<file path="config.mk">
export PLATFORM = ihp-sg13g2
export DESIGN_NAME = i2c_ctrl
export DESIGN_NICKNAME = d
export VERILOG_FILES = /design/src/rtl/i2c_ctrl.sv
export SDC_FILE = /design/constraint.sdc
export NUM_CORES = 1
export LEC_CHECK = 0
export ABC_AREA = 1
export BUFFER_PORTS_ARGS = -buffer_cell sg13g2_buf_2
export CORE_MARGIN = 20
export CORE_UTILIZATION = 51
export CTS_CLUSTER_DIAMETER = 150
export DETAILED_ROUTE_END_ITERATION = 10
export PLACE_DENSITY = 0.85
export SYNTH_ARGS = -nofsm -noshare
export SYNTH_HDL_FRONTEND = slang
export SYNTH_SLANG_ARGS = --single-unit
</file>
<file path="constraint.sdc">
create_clock -name clk -period 2 [get_ports clk]
set_input_delay 0.3 -clock clk [delete_from_list [all_inputs] [get_ports clk]]
set_output_delay 0.3 -clock clk [all_outputs]
set_load 0.01 [all_outputs]
</file>
<file path="src/rtl/i2c_ctrl.sv">
// ---------------------------------------------------------------------------
// i2c_ctrl : byte-level I2C register read/write sequencer.
//
// Turns a single-cycle register write/read request into a sequence of
// bit-engine byte transfers (START/addr/reg/data/STOP). A bus-recovery
// STOP byte is issued on an address/register NACK. A per-byte watchdog
// aborts the transaction if the bit engine never completes.
//
// Ports
//   clk, rstn            system clock, async active-low reset
//   wr_req, rd_req       request pulses (write wins if both)
//   reg_addr, wdata      slave register address / write data
//   cmd, go, tx_data     bit-engine command (one-hot OR), start pulse, tx byte
//   trans_done, rx_data  bit-engine byte-complete pulse, received byte
//   ack_o                sampled slave ACK (0 = ACK, 1 = NACK)
//   rdata                read result, valid from rw_done until next accept
//   rw_done              one-cycle transaction-end pulse
//   ack_err, timeout_err status of the last transaction, valid with rw_done
//   busy                 transaction in progress
// ---------------------------------------------------------------------------
module i2c_ctrl #(
    parameter logic [6:0]  DEV_ADDR = 7'h51,
    parameter logic [15:0] TIMEOUT  = 16'd65535
) (
    input  logic       clk,
    input  logic       rstn,
    input  logic       wr_req,
    input  logic       rd_req,
    input  logic [7:0] reg_addr,
    input  logic [7:0] wdata,
    output logic [5:0] cmd,
    output logic       go,
    output logic [7:0] tx_data,
    input  logic       trans_done,
    input  logic [7:0] rx_data,
    input  logic       ack_o,
    output logic [7:0] rdata,
    output logic       rw_done,
    output logic       ack_err,
    output logic       timeout_err,
    output logic       busy
);

    // Bit-engine command bits (ACK = 6'b010000 exists but is never issued).
    localparam logic [5:0] C_WR   = 6'b000001;
    localparam logic [5:0] C_STA  = 6'b000010;
    localparam logic [5:0] C_RD   = 6'b000100;
    localparam logic [5:0] C_STO  = 6'b001000;
    localparam logic [5:0] C_NACK = 6'b100000;

    typedef enum logic [2:0] {
        S_IDLE, S_ISSUE, S_WAIT, S_RECOVER, S_DONE
    } state_t;

    state_t      r_state;
    logic        r_rd;
    logic        r_recov;
    logic [1:0]  r_step;
    logic [7:0]  r_addr;
    logic [7:0]  r_wdata;
    logic [15:0] r_cnt;

    logic [15:0] w_cnt_nxt;
    logic [1:0]  w_step_nxt;
    logic        w_last;

    // {cmd, tx_data} for a given step of a write or read sequence.
    function automatic logic [13:0] f_step(input logic rd, input logic [1:0] st,
                                           input logic [7:0] ra, input logic [7:0] wd);
        case (st)
            2'd0:    f_step = {C_STA | C_WR, DEV_ADDR, 1'b0};
            2'd1:    f_step = {C_WR, ra};
            2'd2:    f_step = rd ? {C_STA | C_WR, DEV_ADDR, 1'b1} : {C_WR | C_STO, wd};
            default: f_step = {C_RD | C_NACK | C_STO, 8'h00};
        endcase
    endfunction

    assign w_cnt_nxt  = r_cnt + 16'd1;
    assign w_step_nxt = r_step + 2'd1;
    assign w_last     = r_rd ? (r_step == 2'd3) : (r_step == 2'd2);

    // go and rw_done are pulses: cleared every cycle unless set below.
    // The ISSUE/RECOVER state is the cycle in which go is high; the counter
    // is 0 in that cycle so the timeout fires TIMEOUT cycles after go.
    always_ff @(posedge clk or negedge rstn) begin
        if (!rstn) begin
            r_state     <= S_IDLE;
            r_rd        <= 1'b0;
            r_recov     <= 1'b0;
            r_step      <= 2'd0;
            r_addr      <= 8'h00;
            r_wdata     <= 8'h00;
            r_cnt       <= 16'd0;
            cmd         <= 6'd0;
            go          <= 1'b0;
            tx_data     <= 8'h00;
            rdata       <= 8'h00;
            rw_done     <= 1'b0;
            ack_err     <= 1'b0;
            timeout_err <= 1'b0;
            busy        <= 1'b0;
        end else begin
            go      <= 1'b0;
            rw_done <= 1'b0;
            case (r_state)
                S_IDLE: begin
                    if (wr_req || rd_req) begin
                        r_rd            <= ~wr_req;
                        r_addr          <= reg_addr;
                        r_wdata         <= wdata;
                        r_step          <= 2'd0;
                        r_recov         <= 1'b0;
                        busy            <= 1'b1;
                        ack_err         <= 1'b0;
                        timeout_err     <= 1'b0;
                        {cmd, tx_data}  <= f_step(1'b0, 2'd0, reg_addr, wdata);
                        go              <= 1'b1;
                        r_cnt           <= 16'd0;
                        r_state         <= S_ISSUE;
                    end
                end
                S_ISSUE, S_RECOVER: begin
                    r_cnt   <= w_cnt_nxt;
                    r_state <= S_WAIT;
                end
                S_WAIT: begin
                    if (trans_done) begin
                        if (r_recov) begin
                            rw_done <= 1'b1;
                            busy    <= 1'b0;
                            r_state <= S_DONE;
                        end else if (cmd[0] && ack_o) begin
                            ack_err <= 1'b1;
                            if (cmd[3]) begin
                                rw_done <= 1'b1;
                                busy    <= 1'b0;
                                r_state <= S_DONE;
                            end else begin
                                // Release the bus with a dummy byte + STOP.
                                cmd     <= C_WR | C_STO;
                                tx_data <= 8'hFF;
                                go      <= 1'b1;
                                r_cnt   <= 16'd0;
                                r_recov <= 1'b1;
                                r_state <= S_RECOVER;
                            end
                        end else if (w_last) begin
                            if (r_rd) rdata <= rx_data;
                            rw_done <= 1'b1;
                            busy    <= 1'b0;
                            r_state <= S_DONE;
                        end else begin
                            r_step         <= w_step_nxt;
                            {cmd, tx_data} <= f_step(r_rd, w_step_nxt, r_addr, r_wdata);
                            go             <= 1'b1;
                            r_cnt          <= 16'd0;
                            r_state        <= S_ISSUE;
                        end
                    end else if (w_cnt_nxt == TIMEOUT) begin
                        timeout_err <= 1'b1;
                        rw_done     <= 1'b1;
                        busy        <= 1'b0;
                        r_state     <= S_DONE;
                    end else begin
                        r_cnt <= w_cnt_nxt;
                    end
                end
                S_DONE:  r_state <= S_IDLE;
                default: r_state <= S_IDLE;
            endcase
        end
    end

endmodule

</file>
==> impl_results.md, run 1 <==
* Clk Latency, worst-skew pair at 0.33 ns
* Startpoint types: register
* CP cell instances: nand2_2 > nor2_2 > nand4_1 > buf_1 > nor3_2 > nand3_1 > buf_4 > nor2_2 > nand3_1 > nand2_1 > nand2_2 > nand3_1 > buf_1 > buf_1 > nand3_1 > nand2_1
* Reg-to-Reg Start: r_cnt[1]$_DFFE_PN0P_
* Post-route insts no fill at 430
* Max Slew Vio Count at 0
* Crit path max-delay family: simple AND/OR/NAND/NOR gates
* Clock-pin transition on the worst setup and hold timing paths at 0.03 ns
* Pleak at 293.3 nW
* Outcome: complete, but fails checks
* IR drop worst, VDD at 8632 uV
* Sequential area share after synthesis at 0.5496
* Pwr/cell area at 683.5 mW/mm^2
* Worst Path Arrival at 2.11 ns
* CTS tree: built
* Mapped Nets at 370
* Total I/O pin count at 57
* Net switching power at 1.183 mW
* Slowest CP cell: dfrbpq_1
* Wire per inst at 23.51 um
* DRC at 0
* Synth-to-layout area growth at 17.49%
* Synth warn at 1
* Violated checks: fanout limit
* Die area at 0.02125 sq mm
* Critical Path RT at 2.21 ns
* Largest family of logic cells by synthesized area: simple AND/OR/NAND/NOR gates
* Fin Setup TNS at 0 ns
* Critical path's largest stage delay at 0.22 ns
* Initial Util at 0.5293
* Rows at 27
* Detailed placer's ending HPWL at 7.811 mm
* PnR worst setup slack at 0.1010 ns
* Worst-path fanout max at 6
* Vias post-DR at 2553
* Int Pwr at 3.398 mW
* Final Cell Area at 0.006702 sq mm
* Vias in the first global route at 2613
* Footprint of the multi-input gates at 0.002264 sq mm
* Final setup violation count at 0
* Well Taps at 0
* Rel. slew slack at 0.8324
* Hold Startpoint: wdata[0]
* Final Hold Viols at 0
* Max-fanout violation count at 1
* Proportion of layout cells with a drive suffix above 1 at 0.2000
* Util after Layout at 0.6219
* Fmax at 526.6 MHz
* TritonRoute pass-1 iters at 4
* Simple-gate portion of the synthesized area at 0.2160
* Seq pwr share at 0.541
* Initial DRC count at 200
* Comb power frac at 0.256
* Register area at 0.003137 sq mm
* Most frequent CP cell: nand3_1
* Final hold slack at 0.1516 ns
* Total track usage at 0.06889
* Initial antenna violation count at 0
* Final Skew at 0.005540 ns
* DP Cell Count at 410
* Critical path buffers and inverters at 4
* Pre-CTS WS at 0.1170 ns
* Final wirelength at 10.11 mm
* Port Buffer Count at 55
* Fillcell total at 563
* Endpoint type of the worst setup path: register
* Min-Delay Path Class: in2reg
* Crit path from: r_cnt[1]$_DFFE_PN0P_
* Clock share of power at 0.203
* Compound-Gate Fraction of Synth Area at 0.09442
* Congestion Overflow GR at 0
* CTS sink count at 64
* Gpl congestion at 0.5362
* Crit share post-route at 0.9495
* Mux contribution to synthesized area at 0.07634
* Number of nets in the layout at 462
* Pin count of the biggest net entering global routing at 17
* Placed cell area at 0.006278 sq mm
* Sw frac at 0.2583
* Chip height at 145.8 um
* Max Cap Viol at 0
* Syn Area/Cell at 16.78 sq um
* Diodes inserted at 0
* CP Class: reg2reg
* Xor/xnor cell area share of the yosys netlist at 0.01018
* Cells after Synth at 340
* Num CTS Buffers at 17
* Die width at 145.8 um
* Netlist cell types at 27
* H-tree levels at 4
* Pwr Total at 4.581 mW
* Synthesized area at 0.005704 sq mm
* First-pass GRT wire length at 16.43 mm
* Root Buffer: buf_4
* Core area at 0.01078 sq mm
* Seq cells post-synth at 64
* Vias per cell at 5.937
* Bufs on Longest Clock Path at 2
* Post-route ant nets at 0
* Worst-margin pin slew at 0.4203 ns
* Tmin final at 1.899 ns
[placed cells by master (no fill, tap or decap), drive strengths merged]
master | netlist | layout
buf | 13 | 103
nand2 | 66 | 66
dfrbpq | 64 | 64
inv | 31 | 31
nor2 | 29 | 29
a21oi | 24 | 24
mux2 | 24 | 24
nand3 | 22 | 22
o21ai | 17 | 17
nor3 | 13 | 13
a22oi | 7 | 7
nand2b | 6 | 6
a21o | 6 | 6
nor2b | 5 | 5
nand4 | 3 | 3
xnor2 | 3 | 3
and2 | 2 | 2
xor2 | 1 | 1
nand3b | 1 | 1
nor4 | 1 | 1
a221oi | 1 | 1
tielo | 1 | 1
[layout make-up]
class,count,share of cell area
flip-flops and latches,64,0.4681
multi-input cells,231,0.3378
repair buffers,86,0.1094
tie cells,1,0.001083
clock buffers,17,0.05847
inverters,31,0.02518
[metal layers]
metal | wire (um) | GRT usage | vias up
Metal2 | 5080 | 0.1723 | 1122
Metal3 | 4616 | 0.1107 | 68
Metal5 | 32 | 0 | -
Metal1 | - | - | 1361
Metal4 | 378 | 0 | 2
[power groups by stage]
stage,registers [mW],clock network (mW),logic (mW)
3_3_place_gp,2.48,0,1.13
6_report,2.48,0.931,1.17
2_1_floorplan,2.46,0,0.784
5_1_grt,2.51,1.00,1.31
3_5_place_dp,2.49,0,1.17
4_1_cts,2.48,0.948,1.18
[Yosys cell counts]
cell | count | share of area
nand3_1 | 22 | 0.035
xnor2_1 | 3 | 0.0076
nand2_2 | 6 | 0.011
dfrbpq_1 | 64 | 0.55
a21oi_1 | 24 | 0.038
a221oi_1 | 1 | 0.0025
a21o_1 | 6 | 0.013
nand2b_1 | 6 | 0.0095
nand3b_1 | 1 | 0.0022
nor4_1 | 1 | 0.0019
buf_2 | 1 | 0.0016
mux2_1 | 24 | 0.076
nor3_2 | 3 | 0.0086
nor2b_1 | 5 | 0.0080
o21ai_1 | 17 | 0.027
buf_1 | 10 | 0.013
and2_1 | 2 | 0.0032
nor2_1 | 27 | 0.034
nand4_1 | 3 | 0.0057
buf_8 | 2 | 0.0083
nor3_1 | 10 | 0.016
a22oi_1 | 7 | 0.013
inv_1 | 31 | 0.030
tielo | 1 | 0.0013
nor2_2 | 2 | 0.0038
nand2_1 | 60 | 0.076
xor2_1 | 1 | 0.0025
[sequential cells by signal (all words and copies together), names as in the netlist]
signal / flops
r_addr: 8
r_recov: 1
cmd: 4
busy: 1
ack_err: 1
r_rd: 1
r_wdata: 8
go: 1
tx_data: 8
timeout_err: 1
r_step: 2
r_state: 3
rw_done: 1
rdata: 8
r_cnt: 16
[worst paths after layout]
kind | to | slack [ns] | cells past startpoint
worst max-delay path | r_cnt[6]$_DFFE_PN0P_ | 0.10 | 16
worst min-delay path | r_wdata[0]$_DFFE_PN0P_ | 0.15 | 3
worst max register to register | r_cnt[6]$_DFFE_PN0P_ | 0.10 | 16
min in group asynchronous | r_wdata[5]$_DFFE_PN0P_ | 0.22 | 1
worst min register to register | ack_err$_DFFE_PN0P_ | 0.29 | 2
max in group asynchronous | rdata[5]$_DFFE_PN0P_ | 1.30 | 3
[worst register-to-register path, stage delays in order, from the launching register on]
cell and delay, ns:
dfrbpq_1 0.22, nand2_2 0.07, nor2_2 0.11, nand4_1 0.13, buf_1 0.12, nor3_2 0.13, nand3_1 0.12, buf_4 0.11
nor2_2 0.08, nand3_1 0.12, nand2_1 0.08, nand2_2 0.06, nand3_1 0.08, buf_1 0.09, buf_1 0.13, nand3_1 0.10
nand2_1 0.05
[kinds of logic after synthesis]
family                 Yosys count
AND/OR/NAND/NOR                148
flip-flops                      64
AO/OA/AOI/OAI                   55
buffers and inverters           44
multiplexers                    24
XOR/XNOR                         4
other                            1
[repair_timing]
action                                  in CTS  in global routing
setup buffers                                0                  3
hold buffers                                 0                  0
endpoints found under the hold margin        0                  0
resized for setup                            0                  2
endpoints found under the setup margin       0                 17
Power figures use the tool's default switching activity.
==> run 2: changes to the inputs <==
- RECOVER_POWER: not set -> 100
- SLEW_MARGIN: not set -> 10
==> run 2 against run 1 <==
The flow still finishes with violations (fanout limit). Largest power group unchanged. Via count is 0.16% lower. Critical path type unchanged. Critical path depth stayed put. Fmax is 0.25% higher. Sequential power hardly changed. Clock-buffer cell count stayed put. Clock skew is 0.0018 ns lower. Hold slack worse by 0.00055 ns. Sequential share of layout area is 0.34 points higher. Global-route usage stayed put. Power is 0.74% lower. Setup slack better by 0.0047 ns.
==> impl_results.md, run 2 (synthesis results as in run 1) <==
* Detailed placer's ending HPWL at 7.811 mm
* Number of nets in the layout at 462
* Most frequent cells in the layout: dfrbpq_1 (63), nand2_1 (60), buf_1 (56), inv_1 (31), buf_2 (29)
* Top reg by flops: r_cnt
* Final Skew at 0.003732 ns
* Rows at 27
* Pwr/cell area at 683.4 mW/mm^2
* DP Cell Count at 410
* Util after Layout at 0.6173
* Violated checks: fanout limit
* Startpoint types: register
* Footprint of the multi-input gates at 0.002264 sq mm
* Vias per cell at 5.928
* CP cell instances: nand2_2 > nor2_2 > nand4_1 > buf_1 > nor3_2 > nand3_1 > buf_4 > nor2_2 > nand3_1 > nand2_1 > nand2_2 > nand3_1 > buf_1 > buf_1 > nand3_1 > nand2_1
* Critical path buffers and inverters at 4
* Max Slew Vio Count at 0
* Commonest non-fill, non-tap cell in the layout: dfrbpq_1
* IR drop worst, VDD at 8653 uV
* Total track usage at 0.06889
* TritonRoute pass-1 iters at 4
* Endpoint type of the worst setup path: register
* Initial antenna violation count at 0
* Port Buffer Count at 55
* Crit path max-delay family: simple AND/OR/NAND/NOR gates
* Tmin final at 1.894 ns
* Max FFs per register at 16
* Final Hold Viols at 0
* DRC at 0
* Crit share post-route at 0.9472
* Final hold slack at 0.1511 ns
* Worst-path fanout max at 6
* Hold buffer count at CTS at 0
* Clk Latency, worst-skew pair at 0.33 ns
* Core area at 0.01078 sq mm
* Fillcell total at 573
* Most frequent CP cell: nand3_1
* Post-route insts no fill at 430
* Vias post-DR at 2549
* Gpl congestion at 0.5362
* Initial Util at 0.5293
* Wire per inst at 23.50 um
* Proportion of layout cells with a drive suffix above 1 at 0.1372
* Critical Path RT at 2.21 ns
* Register area at 0.003137 sq mm
* H-tree levels at 4
* Critical path's largest stage delay at 0.22 ns
* Die area at 0.02125 sq mm
* Congestion Overflow GR at 0
* Outcome: complete, but fails checks
* Initial DRC count at 220
* Post-route ant nets at 0
* Final setup violation count at 0
* Num CTS Buffers at 17
* Max Cap Viol at 0
* CTS sink count at 64
* Final wirelength at 10.10 mm
* Bufs on Longest Clock Path at 2
* Well Taps at 0
* Root Buffer: buf_4
* Rel. slew slack at 0.8345
* Clock-pin transition on the worst setup and hold timing paths at 0.03 ns
* Pleak at 293.1 nW
* Vias in the first global route at 2613
* Total I/O pin count at 57
* Worst Path Arrival at 2.10 ns
* Die width at 145.8 um
* Synth-to-layout area growth at 16.63%
* CP Class: reg2reg
* CTS tree: built
* Worst-margin pin slew at 0.4151 ns
* Diodes inserted at 0
* Pin count of the biggest net entering global routing at 17
* Min-Delay Path Class: in2reg
* Fmax at 527.9 MHz
* Max-fanout violation count at 1
* Chip height at 145.8 um
* Slowest CP cell: dfrbpq_1
* First-pass GRT wire length at 16.43 mm
==> run 2: changes by cell type in the layout (fill, tap and decap cells not counted) <==
cell   previous run  this run
buf_1            29        56
buf_2            56        29
==> run 2: tightest hold or removal path: cells and delay by family <==
kind,cells,cell delay (ns)
AOI/OAI and AO/OA,1,0.03
buffers and inverters,1,0.05
and+or+nand+nor,1,0.03
==> run 2: area by class of cell <==
class,instances,area share
clock buffer,17,0.05890
inverter,31,0.02536
multi-input combinational,231,0.3403
sequential,64,0.4715
tie,1,0.001091
timing repair buffer,86,0.1028
==> run 2: routing by layer <==
layer / track usage / wire [um] / share of wire
Metal3: 0.1107 / 4628 / 0.46
Metal4: 0 / 315 / 0.031
Metal2: 0.1723 / 5160 / 0.51
Metal5: 0 / 0 / 0
==> run 2: path summary, 6_finish.rpt <==
check / start / endpoint / slack [ns] / cells after the start
max: r_cnt[1]$_DFFE_PN0P_ / r_cnt[10]$_DFFE_PN0P_ / 0.11 / 16
min: wdata[0] / r_wdata[0]$_DFFE_PN0P_ / 0.15 / 3
max reg2reg: r_cnt[1]$_DFFE_PN0P_ / r_cnt[10]$_DFFE_PN0P_ / 0.11 / 16
min reg2reg: ack_err$_DFFE_PN0P_ / ack_err$_DFFE_PN0P_ / 0.29 / 2
max in group asynchronous: rstn / rdata[6]$_DFFE_PN0P_ / 1.22 / 3
min in group asynchronous: rstn / r_wdata[5]$_DFFE_PN0P_ / 0.31 / 1
==> run 2: power breakdown <==
group | total, mW | internal [mW] | switching, mW
Combinational | 1.14 | 0.462 | 0.676
Sequential | 2.48 | 2.30 | 0.175
Clock | 0.932 | 0.601 | 0.331
==> run 2: timing repair <==
action                                  CTS  global route
endpoints found under the setup margin    0            17
setup buffers                             0             3
resized for setup                         0             2
==> run 2: stage by stage <==
step	setup slack [ns]	setup TNS [ns]	power, mW	area [sq um]
finish	0.1057	0	4.547	6653
global route	-0.02930	-0.1947	4.790	6653
detailed placement	0.1170	0	3.657	6278
global placement	0.2280	0	3.604	6278
floorplan	0.2616	0	3.246	5704
CTS	0.1073	0	4.611	6670
==> run 3: changes to the inputs <==
- MAX_ROUTING_LAYER: not set -> Metal4
- SKIP_CTS_REPAIR_TIMING: not set -> 1
==> run 3 against run 2 <==
Flip-flop and latch count unchanged. The flow still finishes with violations (fanout limit). Hold slack worse by 0.0013 ns. Final cell count unchanged. Largest cell class unchanged. Utilization unchanged. Non-clock buffer count unchanged. Critical path depth unchanged. Clock skew up 0.0029 ns. Power up 0.12%. Highest routed layer unchanged.
==> impl_results.md, run 3 (synthesis results as in run 1) <==
* Min-Delay Path Class: in2reg
* Vias per cell at 5.995
* Proportion of layout cells with a drive suffix above 1 at 0.1372
* Hold Startpoint: wdata[0]
* Final Hold Viols at 0
* Critical path's largest stage delay at 0.22 ns
* Vias post-DR at 2578
* Wire per inst at 23.59 um
* Commonest non-fill, non-tap cell in the layout: dfrbpq_1
* Final Skew at 0.006606 ns
* CP Class: reg2reg
* Crit share post-route at 0.9541
* Worst Hold End: r_wdata[0]$_DFFE_PN0P_
* Chip height at 145.8 um
* DRC at 0
* Pwr/cell area at 684.3 mW/mm^2
* Post-route ant nets at 0
* Initial antenna violation count at 0
* Int Pwr at 3.365 mW
* Well Taps at 0
* Reg-to-Reg Start: r_cnt[1]$_DFFE_PN0P_
* Vias in the first global route at 2617
* Pleak at 293.1 nW
* Rows at 27
* Util after Layout at 0.6173
* Tmin final at 1.908 ns
* Total I/O pin count at 57
* IR drop worst, VDD at 8638 uV
* CTS sink count at 64
* Crit path from: r_cnt[1]$_DFFE_PN0P_
* Die width at 145.8 um
* Detailed placer's ending HPWL at 7.811 mm
* Core area at 0.01078 sq mm
* Seq pwr share at 0.544
* Gpl congestion at 0.6658
* Bufs on Longest Clock Path at 2
* Fmax at 524.1 MHz
* Reg2Reg Setup Slack at 0.09 ns
* TritonRoute pass-1 iters at 4
* Violated checks: fanout limit
* Endpoint type of the worst setup path: register
* Root Buffer: buf_4
* Total track usage at 0.09639
* CTS tree: built
* Clk Latency, worst-skew pair at 0.33 ns
* Sw frac at 0.2608
* Clock-pin transition on the worst setup and hold timing paths at 0.03 ns
* First-pass GRT wire length at 16.53 mm
* H-tree levels at 4
* Die area at 0.02125 sq mm
* Most frequent cells in the layout: dfrbpq_1 (63), nand2_1 (60), buf_1 (56), inv_1 (31), buf_2 (29)
* Rel. slew slack at 0.8390
* Critical Path RT at 2.21 ns
* Number of nets in the layout at 462
* Pwr Total at 4.553 mW
* Pin count of the biggest net entering global routing at 17
* Most frequent CP cell: nand3_1
* Top reg by flops: r_cnt
* Initial Util at 0.5293
* Critical path buffers and inverters at 4
* Synth-to-layout area growth at 16.63%
* Comb power frac at 0.251
* Max Cap Viol at 0
* Startpoint types: register
* R2r endpoint: r_cnt[0]$_DFFE_PN0P_
* Max Slew Vio Count at 0
* Congestion Overflow GR at 0
* CP cell instances: nand2_2 > nor2_2 > nand4_1 > buf_1 > nor3_2 > nand3_1 > buf_4 > nor2_2 > nand3_1 > nand2_1 > nand2_2 > nand3_1 > buf_1 > buf_1 > nand3_1 > nand2_1
* Clock share of power at 0.205
* Slowest CP cell: dfrbpq_1
* Outcome: complete, but fails checks
* Worst Path Arrival at 2.12 ns
* Max FFs per register at 16
* Initial DRC count at 190
* Diodes inserted at 0
* Port Buffer Count at 55
* Final wirelength at 10.15 mm
* Crit path max-delay family: simple AND/OR/NAND/NOR gates
* Worst-path fanout max at 5
* Num CTS Buffers at 17
* Net switching power at 1.187 mW
* Max-fanout violation count at 1
* Final setup violation count at 0
* R2R cell count at 16
* Worst-margin pin slew at 0.4037 ns
* Cells on Worst Hold Path at 3
-- run 3: how the worst max path moves through the flow --
stage / end / slack (ns) / cells after the start
after floorplan: r_cnt[9]$_DFFE_PN0P_ / 0.26 / 14
after global placement: r_cnt[10]$_DFFE_PN0P_ / 0.23 / 13
after detailed placement: r_cnt[10]$_DFFE_PN0P_ / 0.12 / 13
after CTS: r_cnt[10]$_DFFE_PN0P_ / 0.11 / 13
after global routing: r_cnt[6]$_DFFE_PN0P_ / -0.03 / 16
final: r_cnt[0]$_DFFE_PN0P_ / 0.09 / 16
-- run 3: power by group through the flow --
stage	logic [mW]	clock network, mW	registers (mW)
2_1_floorplan	0.784	0	2.46
5_1_grt	1.28	1.01	2.51
3_5_place_dp	1.17	0	2.49
6_report	1.14	0.934	2.48
3_3_place_gp	1.13	0	2.48
4_1_cts	1.18	0.948	2.48
-- run 3: area by class of cell --
type                            instances  area (sq um)
Clock buffer                           17         391.9
Fill cell                             573          4124
Inverter                               31         168.7
Multi-Input combinational cell        231          2264
Sequential cell                        64          3137
Tie cell                                1         7.258
Timing Repair Buffer                   86         684.0
-- run 3: worst min-delay path, cell delays in order --
cell	delay, ns
buf_2	0.05
nor2_1	0.03
a21oi_1	0.03
-- run 3: routing by layer --
layer,part of all wire,global-route usage,routed length [um],up-vias
Metal1,-,-,-,1360
Metal2,0.51,0.1766,5218,1150
Metal3,0.45,0.1087,4610,68
Metal4,0.031,0,315,0
Metal5,0,-,0,-
-- run 3: metrics by stage --
| stage | setup slack, ns | TNS (ns) | cells | instance area, sq um | hold slack (ns) |
|---|---|---|---|---|---|
| 2_1_floorplan | 0.2616 | 0 | 340 | 5704 | 0.2696 |
| 3_3_place_gp | 0.2280 | 0 | 410 | 6278 | 0.2771 |
| 3_5_place_dp | 0.1170 | 0 | 410 | 6278 | 0.2835 |
| 4_1_cts | 0.1073 | 0 | 427 | 6670 | 0.1354 |
| 5_1_grt | -0.02968 | -0.2005 | 430 | 6653 | 0.1229 |
| 6_report | 0.09185 | 0 | 430 | 6653 | 0.1498 |
